--- src/rtl/elevator_controller.sv ---
`default_nettype none
// ============================================================================
// Module      : elevator_controller
// Description : Three-floor elevator car controller. It picks a target floor
//               from the pending request vector using a direction-preference
//               sweep. It then travels one floor every TRAVEL_CYCLES clocks
//               and holds the door open for DOOR_CYCLES clocks on arrival.
// Revision    : 1.0 - initial release
// ============================================================================
module elevator_controller #(
    parameter logic [1:0] labelF1       = 2'b00,
    parameter logic [1:0] labelF2       = 2'b01,
    parameter logic [1:0] labelF3       = 2'b10,
    parameter int         TRAVEL_CYCLES = 4,
    parameter int         DOOR_CYCLES   = 3
) (
    input  logic       clk,
    input  logic       rst_n,
    input  logic [2:0] req,
    output logic       moving,
    output logic [1:0] goal_floor,
    output logic [1:0] current_floor,
    output logic       door_open
);

    typedef enum logic [1:0] {
        IDLE = 2'd0,
        MOVE = 2'd1,
        DOOR = 2'd2
    } state_t;

    localparam int TW = (TRAVEL_CYCLES > 1) ? $clog2(TRAVEL_CYCLES) : 1;
    localparam int DW = (DOOR_CYCLES > 1) ? $clog2(DOOR_CYCLES) : 1;
    localparam logic [TW-1:0] T_LAST = TW'(TRAVEL_CYCLES - 1);
    localparam logic [DW-1:0] D_LAST = DW'(DOOR_CYCLES - 1);

    // Floors are tracked internally as indices 0..2. The label registers hold
    // the externally visible codes, so the outputs come straight from flops.
    state_t        state_q, state_d;
    logic          dir_q, dir_d;           // 1 = up
    logic [1:0]    pos_q, pos_d;
    logic [1:0]    gidx_q, gidx_d;
    logic [TW-1:0] tcnt_q, tcnt_d;
    logic [DW-1:0] dcnt_q, dcnt_d;
    logic          moving_q, moving_d;
    logic          door_q, door_d;
    logic [1:0]    cur_lbl_q, cur_lbl_d;
    logic [1:0]    goal_lbl_q, goal_lbl_d;

    logic          up_hit, dn_hit;
    logic [1:0]    up_idx, dn_idx;
    logic [1:0]    sel_idx;
    logic          sel_dir;
    logic [1:0]    step_idx;

    function automatic logic [1:0] lbl(input logic [1:0] idx);
        case (idx)
            2'd0:    lbl = labelF1;
            2'd1:    lbl = labelF2;
            default: lbl = labelF3;
        endcase
    endfunction

    // Nearest request strictly above and strictly below the current floor.
    always_comb begin
        up_hit = 1'b0;
        up_idx = pos_q;
        dn_hit = 1'b0;
        dn_idx = pos_q;
        if (pos_q == 2'd0) begin
            if (req[1]) begin
                up_hit = 1'b1;
                up_idx = 2'd1;
            end else if (req[2]) begin
                up_hit = 1'b1;
                up_idx = 2'd2;
            end
        end else if (pos_q == 2'd1) begin
            if (req[2]) begin
                up_hit = 1'b1;
                up_idx = 2'd2;
            end
            if (req[0]) begin
                dn_hit = 1'b1;
                dn_idx = 2'd0;
            end
        end else begin
            if (req[1]) begin
                dn_hit = 1'b1;
                dn_idx = 2'd1;
            end else if (req[0]) begin
                dn_hit = 1'b1;
                dn_idx = 2'd0;
            end
        end
    end

    // Target choice: current floor first, then keep direction, else reverse.
    always_comb begin
        sel_idx = pos_q;
        sel_dir = dir_q;
        if (req[pos_q]) begin
            sel_idx = pos_q;
        end else if (dir_q) begin
            if (up_hit) begin
                sel_idx = up_idx;
            end else begin
                sel_idx = dn_idx;
                sel_dir = 1'b0;
            end
        end else begin
            if (dn_hit) begin
                sel_idx = dn_idx;
            end else begin
                sel_idx = up_idx;
                sel_dir = 1'b1;
            end
        end
    end

    // One-floor step toward the goal, saturating at the end floors.
    always_comb begin
        step_idx = pos_q;
        if (gidx_q > pos_q) begin
            step_idx = (pos_q == 2'd2) ? 2'd2 : pos_q + 2'd1;
        end else if (gidx_q < pos_q) begin
            step_idx = (pos_q == 2'd0) ? 2'd0 : pos_q - 2'd1;
        end
    end

    // Next-state and registered-output logic for the IDLE/MOVE/DOOR machine.
    always_comb begin
        state_d    = state_q;
        dir_d      = dir_q;
        pos_d      = pos_q;
        gidx_d     = gidx_q;
        tcnt_d     = tcnt_q;
        dcnt_d     = dcnt_q;
        moving_d   = moving_q;
        door_d     = door_q;
        cur_lbl_d  = cur_lbl_q;
        goal_lbl_d = goal_lbl_q;
        case (state_q)
            IDLE: begin
                if (req != 3'b000) begin
                    state_d    = MOVE;
                    moving_d   = 1'b1;
                    gidx_d     = sel_idx;
                    goal_lbl_d = lbl(sel_idx);
                    dir_d      = sel_dir;
                    tcnt_d     = '0;
                end
            end
            MOVE: begin
                if (pos_q == gidx_q) begin
                    // Already at the goal: a single-cycle zero-travel move.
                    state_d  = DOOR;
                    moving_d = 1'b0;
                    door_d   = 1'b1;
                    dcnt_d   = '0;
                end else if (tcnt_q == T_LAST) begin
                    tcnt_d    = '0;
                    pos_d     = step_idx;
                    cur_lbl_d = lbl(step_idx);
                    if (step_idx == gidx_q) begin
                        state_d  = DOOR;
                        moving_d = 1'b0;
                        door_d   = 1'b1;
                        dcnt_d   = '0;
                    end
                end else begin
                    tcnt_d = tcnt_q + 1'b1;
                end
            end
            DOOR: begin
                if (dcnt_q == D_LAST) begin
                    state_d = IDLE;
                    door_d  = 1'b0;
                    dcnt_d  = '0;
                end else begin
                    dcnt_d = dcnt_q + 1'b1;
                end
            end
            default: begin
                state_d  = IDLE;
                moving_d = 1'b0;
                door_d   = 1'b0;
            end
        endcase
    end

    // State register; reset abandons any trip and parks the car at floor 1.
    always_ff @(posedge clk or negedge rst_n) begin
        if (!rst_n) begin
            state_q    <= IDLE;
            dir_q      <= 1'b1;
            pos_q      <= 2'd0;
            gidx_q     <= 2'd0;
            tcnt_q     <= '0;
            dcnt_q     <= '0;
            moving_q   <= 1'b0;
            door_q     <= 1'b0;
            cur_lbl_q  <= labelF1;
            goal_lbl_q <= labelF1;
        end else begin
            state_q    <= state_d;
            dir_q      <= dir_d;
            pos_q      <= pos_d;
            gidx_q     <= gidx_d;
            tcnt_q     <= tcnt_d;
            dcnt_q     <= dcnt_d;
            moving_q   <= moving_d;
            door_q     <= door_d;
            cur_lbl_q  <= cur_lbl_d;
            goal_lbl_q <= goal_lbl_d;
        end
    end

    assign moving        = moving_q;
    assign door_open     = door_q;
    assign current_floor = cur_lbl_q;
    assign goal_floor    = goal_lbl_q;

endmodule
`default_nettype wire

--- config.mk ---
export PLATFORM = asap7
export DESIGN_NAME = elevator_controller
export DESIGN_NICKNAME = d
export VERILOG_FILES = /design/src/rtl/elevator_controller.sv
export SDC_FILE = /design/constraint.sdc
export NUM_CORES = 1
export LEC_CHECK = 0
export BUFFER_PORTS_ARGS = -buffer_cell BUFx2_ASAP7_75t_R
export CORE_UTILIZATION = 41
export CORNER = TC
export CTS_CLUSTER_DIAMETER = 20
export DETAILED_ROUTE_END_ITERATION = 7
export PLACE_DENSITY_LB_ADDON = 0.2
export SETUP_SLACK_MARGIN = 40.0
export SYNTH_ARGS = -nofsm -noshare
export SYNTH_HDL_FRONTEND = slang
export SYNTH_SLANG_ARGS = --single-unit
--- constraint.sdc ---
# times in ps, capacitances in fF
create_clock -name clk -period 330 [get_ports clk]
set_input_delay 66 -clock clk [delete_from_list [all_inputs] [get_ports clk]]
set_output_delay 66 -clock clk [all_outputs]
set_load 2 [all_outputs]
==> results.cfg, run 1 <==
[global_routing]
grt_util_m2_pct = 11.2
grtUsagem4_pct = 1.72
grt_max_degree = 16
grt_pass1_vias = 1029
m3_usage_pct = 10.5
grt_first_pass_wirelength_um = 459
globalRoute.totalOverflow = 0
busiest_layer = M2
grt.total_usage_pct = 5.35

[cts]
clk_latency_ps = 44
ctsResizeCount = 0
clock_sinks = 15
holdBufCountCts = 0
clockBufferDepth = 2
cts_root_buffer = BUFx2
post-cts-setup-buffer-count = 4
htreeDepth = 1
clk_pin_slew_ps = 27
cts_tree = built
cts_inserted_buffers = 3

[setup_path]
crit_top_cell = OA211x2
crit_type = reg2reg
path_max_fanout = 8
crit_chain = BUFx6f, XOR2x2, OA211x2, OAI21x1, OA211x2, AO221x2
startpoint_type = register
critical_path_buf_inv_count = 1
cpPeakStageDelay_ps = 63
end_kind = register
cp.required_ps = 370
cp_num_cells = 6
r2r_cells = 6
cp_data_arrival_time_ps = 310
r2r-start = pos_q[0]$_DFFE_PN0P_
r2r-end = door_open$_DFFE_PN0P_
cp_top_family = compound AO/OA/AOI/OAI gates
ff2ff_setup_slack_ps = 60
crit_slowest_cell = DFFASRHQNx1

[logic_synthesis]
syn-mean-instance-area_um2 = 0.131
ys.flop_type = DFFASRHQNx1
synth_cell_types = 30
synthArstFlopShare_pct = 100
synthCells = 121
yosysSeqAreaShare_pct = 35.7
syn-cell-area_um2 = 15.9
ys_ff_latch = 15
ys.warnings.count = 1

[run]
max_cap_violations = 0

[sta]
setup_viol = 0
hold_viol = 0
slew_headroom_pct = 78.1
tns_ps = 0
rsz0062_at_grt = false
fmax_mhz = 3700
final.min_clock_period_ps = 270
skew_ps = 2.94
slew_viol_final = 0
tightest_slew_ps = 70.1
fin_crit_sh_pct = 81.9

[die]
core_um2 = 36.6
die_h_um = 8.23
die_x_um = 8.23
start_util_pct = 43.5
io_pins = 11
die-area_um2 = 67.7
row_count = 22

[power]
power_leakage_nw = 13.9
combPwrFrac_pct = 54.7
internal_power_mw = 0.165
seqPwrFrac_pct = 34.9
p_per_area_nw_per_um2 = 15300
peakVddDrop_mv = 3.25
p_clk_share_pct = 10.4
power_mw = 0.286
netSwitchingPower_mw = 0.121
swShare_pct = 42.4

[final_layout]
antennaDiodeCount = 0
final_nets = 153
drive_gt1_share_pct = 34.7
area_delta_synth_final_pct = 17.7

[routing]
drt-m2-wl_um = 104
m4_length_um = 13
wl_um = 262
wl_m3_um = 133
drtIter0Drc = 53
detail-route-antenna-nets = 0
remaining_drc_errors = 0
drtPass1Iterations = 2
route.vias.total = 1114
wl_per_cell_um = 1.37
viasPerCell = 5.83

[placement]
hpwlAfterDp_um = 207
routabilityCongestion = 0.492
portBuffers = 10

[outcome]
outcome = completed

[worst_hold_path]
worstHoldPathType = in2async
==> synthesized netlist by cell type (all sizes together) (2+ instances only) <==
master / n / area, um^2
OR3: 6 / 0.525
OA21: 10 / 1.02
AND3: 5 / 0.437
INV: 17 / 0.758
OAI21: 7 / 0.816
OR2: 4 / 0.350
AND2: 9 / 0.787
AOI21: 5 / 0.583
OA211: 3 / 0.350
DFFASRHQN: 15 / 5.69
BUF: 8 / 0.802
AO21: 8 / 0.700
AO221: 4 / 0.598
NAND2: 5 / 0.437
NOR2: 3 / 0.262
XOR2: 2 / 0.335
==> power groups by stage <==
| stage | Combinational [mW] | Sequential (mW) | Clock, mW |
|---|---|---|---|
| after floorplan | 0.139 | 0.0990 | 0 |
| after global placement | 0.145 | 0.107 | 0 |
| after detailed placement | 0.146 | 0.107 | 0 |
| after CTS | 0.158 | 0.101 | 0.0306 |
| after global routing | 0.165 | 0.102 | 0.0326 |
| final | 0.157 | 0.100 | 0.0297 |
==> flip-flops by register name (all words and copies together), names as in the netlist <==
signal and flops:
dcnt_q 2, gidx_q 2, pos_q 2, state_q 2
tcnt_q 2, current_floor 1, dir_q 1, door_open 1
goal_floor 1, moving 1
==> final cells by class <==
cell class	count	area (um^2)
Clock buffer	4	0.292
Multi-Input combinational cell	80	8.62
Tap cell	44	1.28
Timing Repair Buffer	16	1.43
Sequential cell	15	5.69
Inverter	17	0.758
Fill cell	218	17.8
Tie cell	15	0.656
==> stage by stage <==
| stage | area (um^2) | instances | hold slack [ps] | setup slack [ps] | util, % |
|---|---|---|---|---|---|
| after floorplan | 16.5 | 135 | 39.3 | 59.5 | - |
| after global placement | 17.9 | 183 | 57.7 | 39.2 | 49.0 |
| after detailed placement | 17.9 | 183 | 58.9 | 36.0 | 49.0 |
| after CTS | 18.7 | 191 | 22.8 | 58.1 | 51.2 |
| after global routing | 18.7 | 191 | 22.4 | 53.3 | 51.2 |
| final | 18.7 | 191 | 23.5 | 59.6 | 51.2 |
==> how the worst max path moves through the flow <==
stage                           from                    end  slack (ps)
6_report        pos_q[0]$_DFFE_PN0P_  door_open$_DFFE_PN0P_          60
3_5_place_dp   gidx_q[1]$_DFFE_PN0P_  door_open$_DFFE_PN0P_          36
5_1_grt         pos_q[0]$_DFFE_PN0P_  door_open$_DFFE_PN0P_          53
2_1_floorplan   pos_q[0]$_DFFE_PN0P_  door_open$_DFFE_PN0P_          60
3_3_place_gp   gidx_q[1]$_DFFE_PN0P_  door_open$_DFFE_PN0P_          39
4_1_cts         pos_q[0]$_DFFE_PN0P_  door_open$_DFFE_PN0P_          58
==> layer usage <==
metal	up-vias	share of wire, %
M7	-	0
M6	0	0
M5	0	3.8
M4	6	5.0
M3	26	51
M2	633	40
M1	449	-
==> placed cells by master (no fill, tap or decap), types with 4 or more instances in the layout <==
cell type,netlist,final
OA21x2,10,10
INVx1,16,16
TIEHIx1,1,15
OAI21x1,7,7
AO21x1,8,8
BUFx2,5,14
OR2x2,4,4
OR3x1,6,6
DFFASRHQNx1,15,15
AND3x1,5,5
NAND2x1,5,5
AND2x2,9,9
AOI21x1,5,5
==> kinds of logic after synthesis <==
family	share of synthesized area [%]
other	0.275
xor gates and xnor gates	2.11
DFF	35.7
AOI/OAI and AO/OA	30.6
and+or+nand+nor	21.4
buffers and inverters	9.81
No activity file was read; power rests on OpenSTA's default activity.
==> run 2: changes to the inputs <==
==> constraint.sdc (replaced) <==
# times in ps, capacitances in fF
create_clock -name clk -period 260 [get_ports clk]
set_input_delay 52 -clock clk [delete_from_list [all_inputs] [get_ports clk]]
set_output_delay 52 -clock clk [all_outputs]
set_load 2 [all_outputs]
==> run 2 against run 1 <==
The run now ends with setup timing unresolved. Largest cell class unchanged. Clock power up 75%. Clock skew up 1.1 ps. Register-to-register slack worse by 61 ps. Cell count increased by 8.4%.
==> results.cfg, run 2 (synthesized netlist as in run 1, its figures left out) <==
[outcome]
outcome = finished with violations
failed_checks = setup timing

[cts]
clock_sinks = 15
cts_tree = built
cts_root_buffer = BUFx2
clockBufferDepth = 2
clk_latency_ps = 45
clk_pin_slew_ps = 31
htreeDepth = 1
cts_inserted_buffers = 3

[setup_path]
crit_chain = BUFx6f, XOR2x1, OA211x2, OAI21x1, OA211x2, AO221x2
cp_top_family = compound AO/OA/AOI/OAI gates
path_max_fanout = 8
cpPeakStageDelay_ps = 64
cp.required_ps = 289
critical_path_buf_inv_count = 1
end_kind = register
startpoint_type = register
crit_slowest_cell = DFFASRHQNx1
cp_data_arrival_time_ps = 291
crit_top_cell = OA211x2
crit_type = reg2reg

[final_layout]
drive_gt1_share_pct = 42.9
design_area_um2 = 21.1
fin_cells = 207
antennaDiodeCount = 0
area_delta_synth_final_pct = 32.4
final_nets = 169
most-common-layout-cells = 15 x DFFASRHQNx1, 15 x TIEHIx1, 15 x BUFx3

[sta]
fin_ws_ps = -1.89
slew_headroom_pct = 77.9
hold_viol = 0
slew_viol_final = 0
final.min_clock_period_ps = 262
fin_crit_sh_pct = 101
skew_ps = 4.01
hold_ws_ps = 7.51
tightest_slew_ps = 70.7
rsz0062_at_grt = true
fmax_mhz = 3820
setup_viol = 1

[power]
power_leakage_nw = 19.6
peakVddDrop_mv = 4.45
p_per_area_nw_per_um2 = 19700

[die]
die-area_um2 = 67.7
die_x_um = 8.23
die_h_um = 8.23
io_pins = 11
row_count = 22
core_um2 = 36.6
start_util_pct = 43.5

[global_routing]
grt.total_usage_pct = 5.95
globalRoute.totalOverflow = 0
grt_max_degree = 16
grt_first_pass_wirelength_um = 508
grt_pass1_vias = 1153

[placement]
dp_slack_ps = 0.00247
hpwlAfterDp_um = 222
placed_cell_area_um2 = 19.0
portBuffers = 10
dp.cells = 193
routabilityCongestion = 0.493

[routing]
route.vias.total = 1194
drtIter0Drc = 10
drtPass1Iterations = 3
wl_um = 299
viasPerCell = 5.77
wl_per_cell_um = 1.44
remaining_drc_errors = 0
detail-route-antenna-nets = 0

[run]
max_cap_violations = 0

[worst_hold_path]
worstHoldPathType = in2async
[run 2: cell types whose count changed in the layout (fill, tap and decap cells not counted)]
cell / change
INVx1: -2
BUFx2: -3
AND3x1: -1
AND2x4: +1
BUFx3: +12
INVx5: +2
AND2x2: -1
BUFx6f: +4
BUFx12f: +2
AND3x2: +1
BUFx10: +1
[run 2: path summary, 6_finish.rpt]
path | startpoint | end | slack [ps] | depth (start not counted)
setup / recovery | gidx_q[1]$_DFFE_PN0P_ | door_open$_DFFE_PN0P_ | -2 | 6
hold / removal | rst_n | dcnt_q[0]$_DFFE_PN0P_ | 8 | 1
setup reg to reg | gidx_q[1]$_DFFE_PN0P_ | door_open$_DFFE_PN0P_ | -2 | 6
hold reg to reg | moving$_DFFE_PN0P_ | moving$_DFFE_PN0P_ | 57 | 1
max in group asynchronous | rst_n | dir_q$_DFFE_PN1P_ | 209 | 1
min in group clk | moving$_DFFE_PN0P_ | moving$_DFFE_PN0P_ | 57 | 1
[run 2: power breakdown]
part           internal (mW)  switching [mW]  total [mW]
Sequential            0.0969          0.0252       0.122
Combinational          0.123           0.118       0.241
Clock                 0.0280          0.0240      0.0520
[run 2: layout make-up]
class,count,area (um^2)
sequential,15,5.69
timing repair buffer,32,3.44
multi-input combinational,80,8.69
fill,219,15.5
tie,15,0.656
tap,44,1.28
inverter,17,0.875
clock buffer,4,0.423
[run 2: layer usage]
layer  GRT usage (%)  up-vias  wire, um
M6                 0        0         0
M3              12.5       47       155
M7                 0        -         0
M1                 -      480         -
M2              12.3      661       115
M4              1.72        6        19
M5              2.51        0         8
[run 2: metrics by stage]
step / setup TNS [ps] / utilization [%] / total power [mW]
after floorplan: -11.2 / - / 0.302
after global placement: 0 / 51.8 / 0.343
after detailed placement: 0 / 51.8 / 0.345
after CTS: -2.16 / 56.3 / 0.409
after global routing: -17.1 / 57.6 / 0.430
final: -1.89 / 57.6 / 0.415
[run 2: worst register-to-register path, stage delays in order, from the launching register on]
cell and delay [ps]:
DFFASRHQNx1 64, BUFx6f 28, XOR2x1 29, OA211x2 41, OAI21x1 16, OA211x2 36, AO221x2 33
[run 2: repair_timing]
item                                    in CTS  in global routing
resized for setup                           21                  4
endpoints found under the setup margin      16                 17
pin swaps                                    4                  4
setup buffers                                6                  4
hold buffers                                 0                  0
==> run 3: changes to the inputs <==
--- a/config.mk
+++ b/config.mk
@@ -10,7 +10,7 @@
 export CORNER = TC
 export CTS_CLUSTER_DIAMETER = 20
 export DETAILED_ROUTE_END_ITERATION = 7
-export PLACE_DENSITY_LB_ADDON = 0.2
+export PLACE_DENSITY_LB_ADDON = 0.15
 export SETUP_SLACK_MARGIN = 40.0
 export SYNTH_ARGS = -nofsm -noshare
 export SYNTH_HDL_FRONTEND = slang
==> run 3 against run 2 <==
The flow now finishes without violations. Highest routed layer unchanged. Total power down 2.6%. Sequential power hardly changed. Largest power group unchanged. Maximum frequency grew 1.1%. Final area fell by 1.5%. Sequential cell count is the same.
==> results.cfg, run 3 (synthesized netlist as in run 1, its figures left out) <==
[die]
row_count = 22
die_x_um = 8.23
core_um2 = 36.6
start_util_pct = 43.5
io_pins = 11
die_h_um = 8.23
die-area_um2 = 67.7

[global_routing]
globalRoute.totalOverflow = 0
grt.total_usage_pct = 5.68
grt_pass1_vias = 1133
grt_max_degree = 16
grt_first_pass_wirelength_um = 489

[final_layout]
final_nets = 167
antennaDiodeCount = 0
most-common-layout-cells = 15 x DFFASRHQNx1, 15 x TIEHIx1, 14 x INVx1
area_delta_synth_final_pct = 30.4
drive_gt1_share_pct = 42.2

[worst_hold_path]
worstHoldPathType = in2async

[setup_path]
end_kind = register
cpPeakStageDelay_ps = 64
cp_data_arrival_time_ps = 302
path_max_fanout = 8
startpoint_type = register
cp.required_ps = 302
crit_top_cell = OA211x2
crit_slowest_cell = DFFASRHQNx1
crit_type = reg2reg
crit_chain = BUFx6f, XOR2x2, OA211x2, OAI21x1, OA211x2, AO221x2

[routing]
drtPass1Iterations = 4
detail-route-antenna-nets = 0
route.vias.total = 1178
wl_um = 282
remaining_drc_errors = 0
drtIter0Drc = 18
viasPerCell = 5.75
wl_per_cell_um = 1.38

[sta]
tightest_slew_ps = 69.7
fin_crit_sh_pct = 99.7
hold_ws_ps = 10.0
hold_viol = 0
setup_viol = 0
final.min_clock_period_ps = 259
skew_ps = 3.68
rsz0062_at_grt = true
slew_viol_final = 0
fmax_mhz = 3860
slew_headroom_pct = 78.2

[cts]
clk_pin_slew_ps = 28
clockBufferDepth = 2
holdBufCountCts = 0
cts_tree = built
htreeDepth = 1
cts_root_buffer = BUFx2
cts_inserted_buffers = 3
clk_latency_ps = 43
clock_sinks = 15

[placement]
portBuffers = 10
routabilityCongestion = 0.490
hpwlAfterDp_um = 223

[run]
max_cap_violations = 0

[power]
peakVddDrop_mv = 4.20
p_per_area_nw_per_um2 = 19500
power_leakage_nw = 18.5
power_mw = 0.405

[outcome]
outcome = completed
==> run 3: repair_timing <==
| action | in CTS | in global routing |
|---|---|---|
| hold endpoints to repair | 0 | 0 |
| endpoints found under the setup margin | 17 | 17 |
| setup buffers | 5 | 2 |
| resized for setup | 15 | 7 |
| pin swaps | 4 | 1 |
==> run 3: final timing paths <==
check,start,end,slack [ps],cells after the start
min,rst_n,door_open$_DFFE_PN0P_,10,1
max,pos_q[0]$_DFFE_PN0P_,door_open$_DFFE_PN0P_,0.8,6
min reg2reg,moving$_DFFE_PN0P_,moving$_DFFE_PN0P_,58,1
min in group clk,moving$_DFFE_PN0P_,moving$_DFFE_PN0P_,58,1
max in group asynchronous,rst_n,dir_q$_DFFE_PN1P_,207,1
max reg2reg,pos_q[0]$_DFFE_PN0P_,door_open$_DFFE_PN0P_,0.8,6
==> run 3: final cells by class <==
| cell class | count | area, um^2 |
|---|---|---|
| clock buffer | 4 | 0.292 |
| fill | 211 | 15.8 |
| inverter | 17 | 0.889 |
| multi-input combinational | 80 | 8.79 |
| sequential | 15 | 5.69 |
| tap | 44 | 1.28 |
| tie | 15 | 0.656 |
| timing repair buffer | 30 | 3.15 |
==> run 3: power breakdown <==
| group | switching (mW) | total (mW) | internal (mW) | leakage [nW] |
|---|---|---|---|---|
| combinational | 0.117 | 0.244 | 0.127 | 15.9 |
| sequential | 0.0257 | 0.123 | 0.0970 | 2.41 |
| clock | 0.0221 | 0.0377 | 0.0157 | 0.273 |
| total | 0.165 | 0.405 | 0.240 | 18.5 |
==> run 3: per-layer routing <==
| layer | wire, um | GRT usage, % |
|---|---|---|
| M7 | 0 | 0 |
| M6 | 0 | 0 |
| M5 | 8 | 2.38 |
| M4 | 14 | 1.29 |
| M3 | 145 | 11.7 |
| M2 | 113 | 12.3 |
==> run 3: through the flow <==
step	setup slack, ps	instance area, um^2	instances	setup TNS (ps)	utilization (%)
floorplan	-8.24	16.5	135	-11.2	-
global placement	3.91	19.0	194	0	52.1
detailed placement	0.0996	19.0	194	0	52.1
CTS	1.41	20.3	203	0	55.5
global route	-4.73	20.7	205	-12.8	56.7
finish	0.839	20.7	205	0	56.7
==> run 3: critical path: cells and delay by family (launching register included) <==
kind,cells,cell delay [ps]
buf+inv,1,26
flops,1,64
xor+xnor,1,33
compound gates,4,133
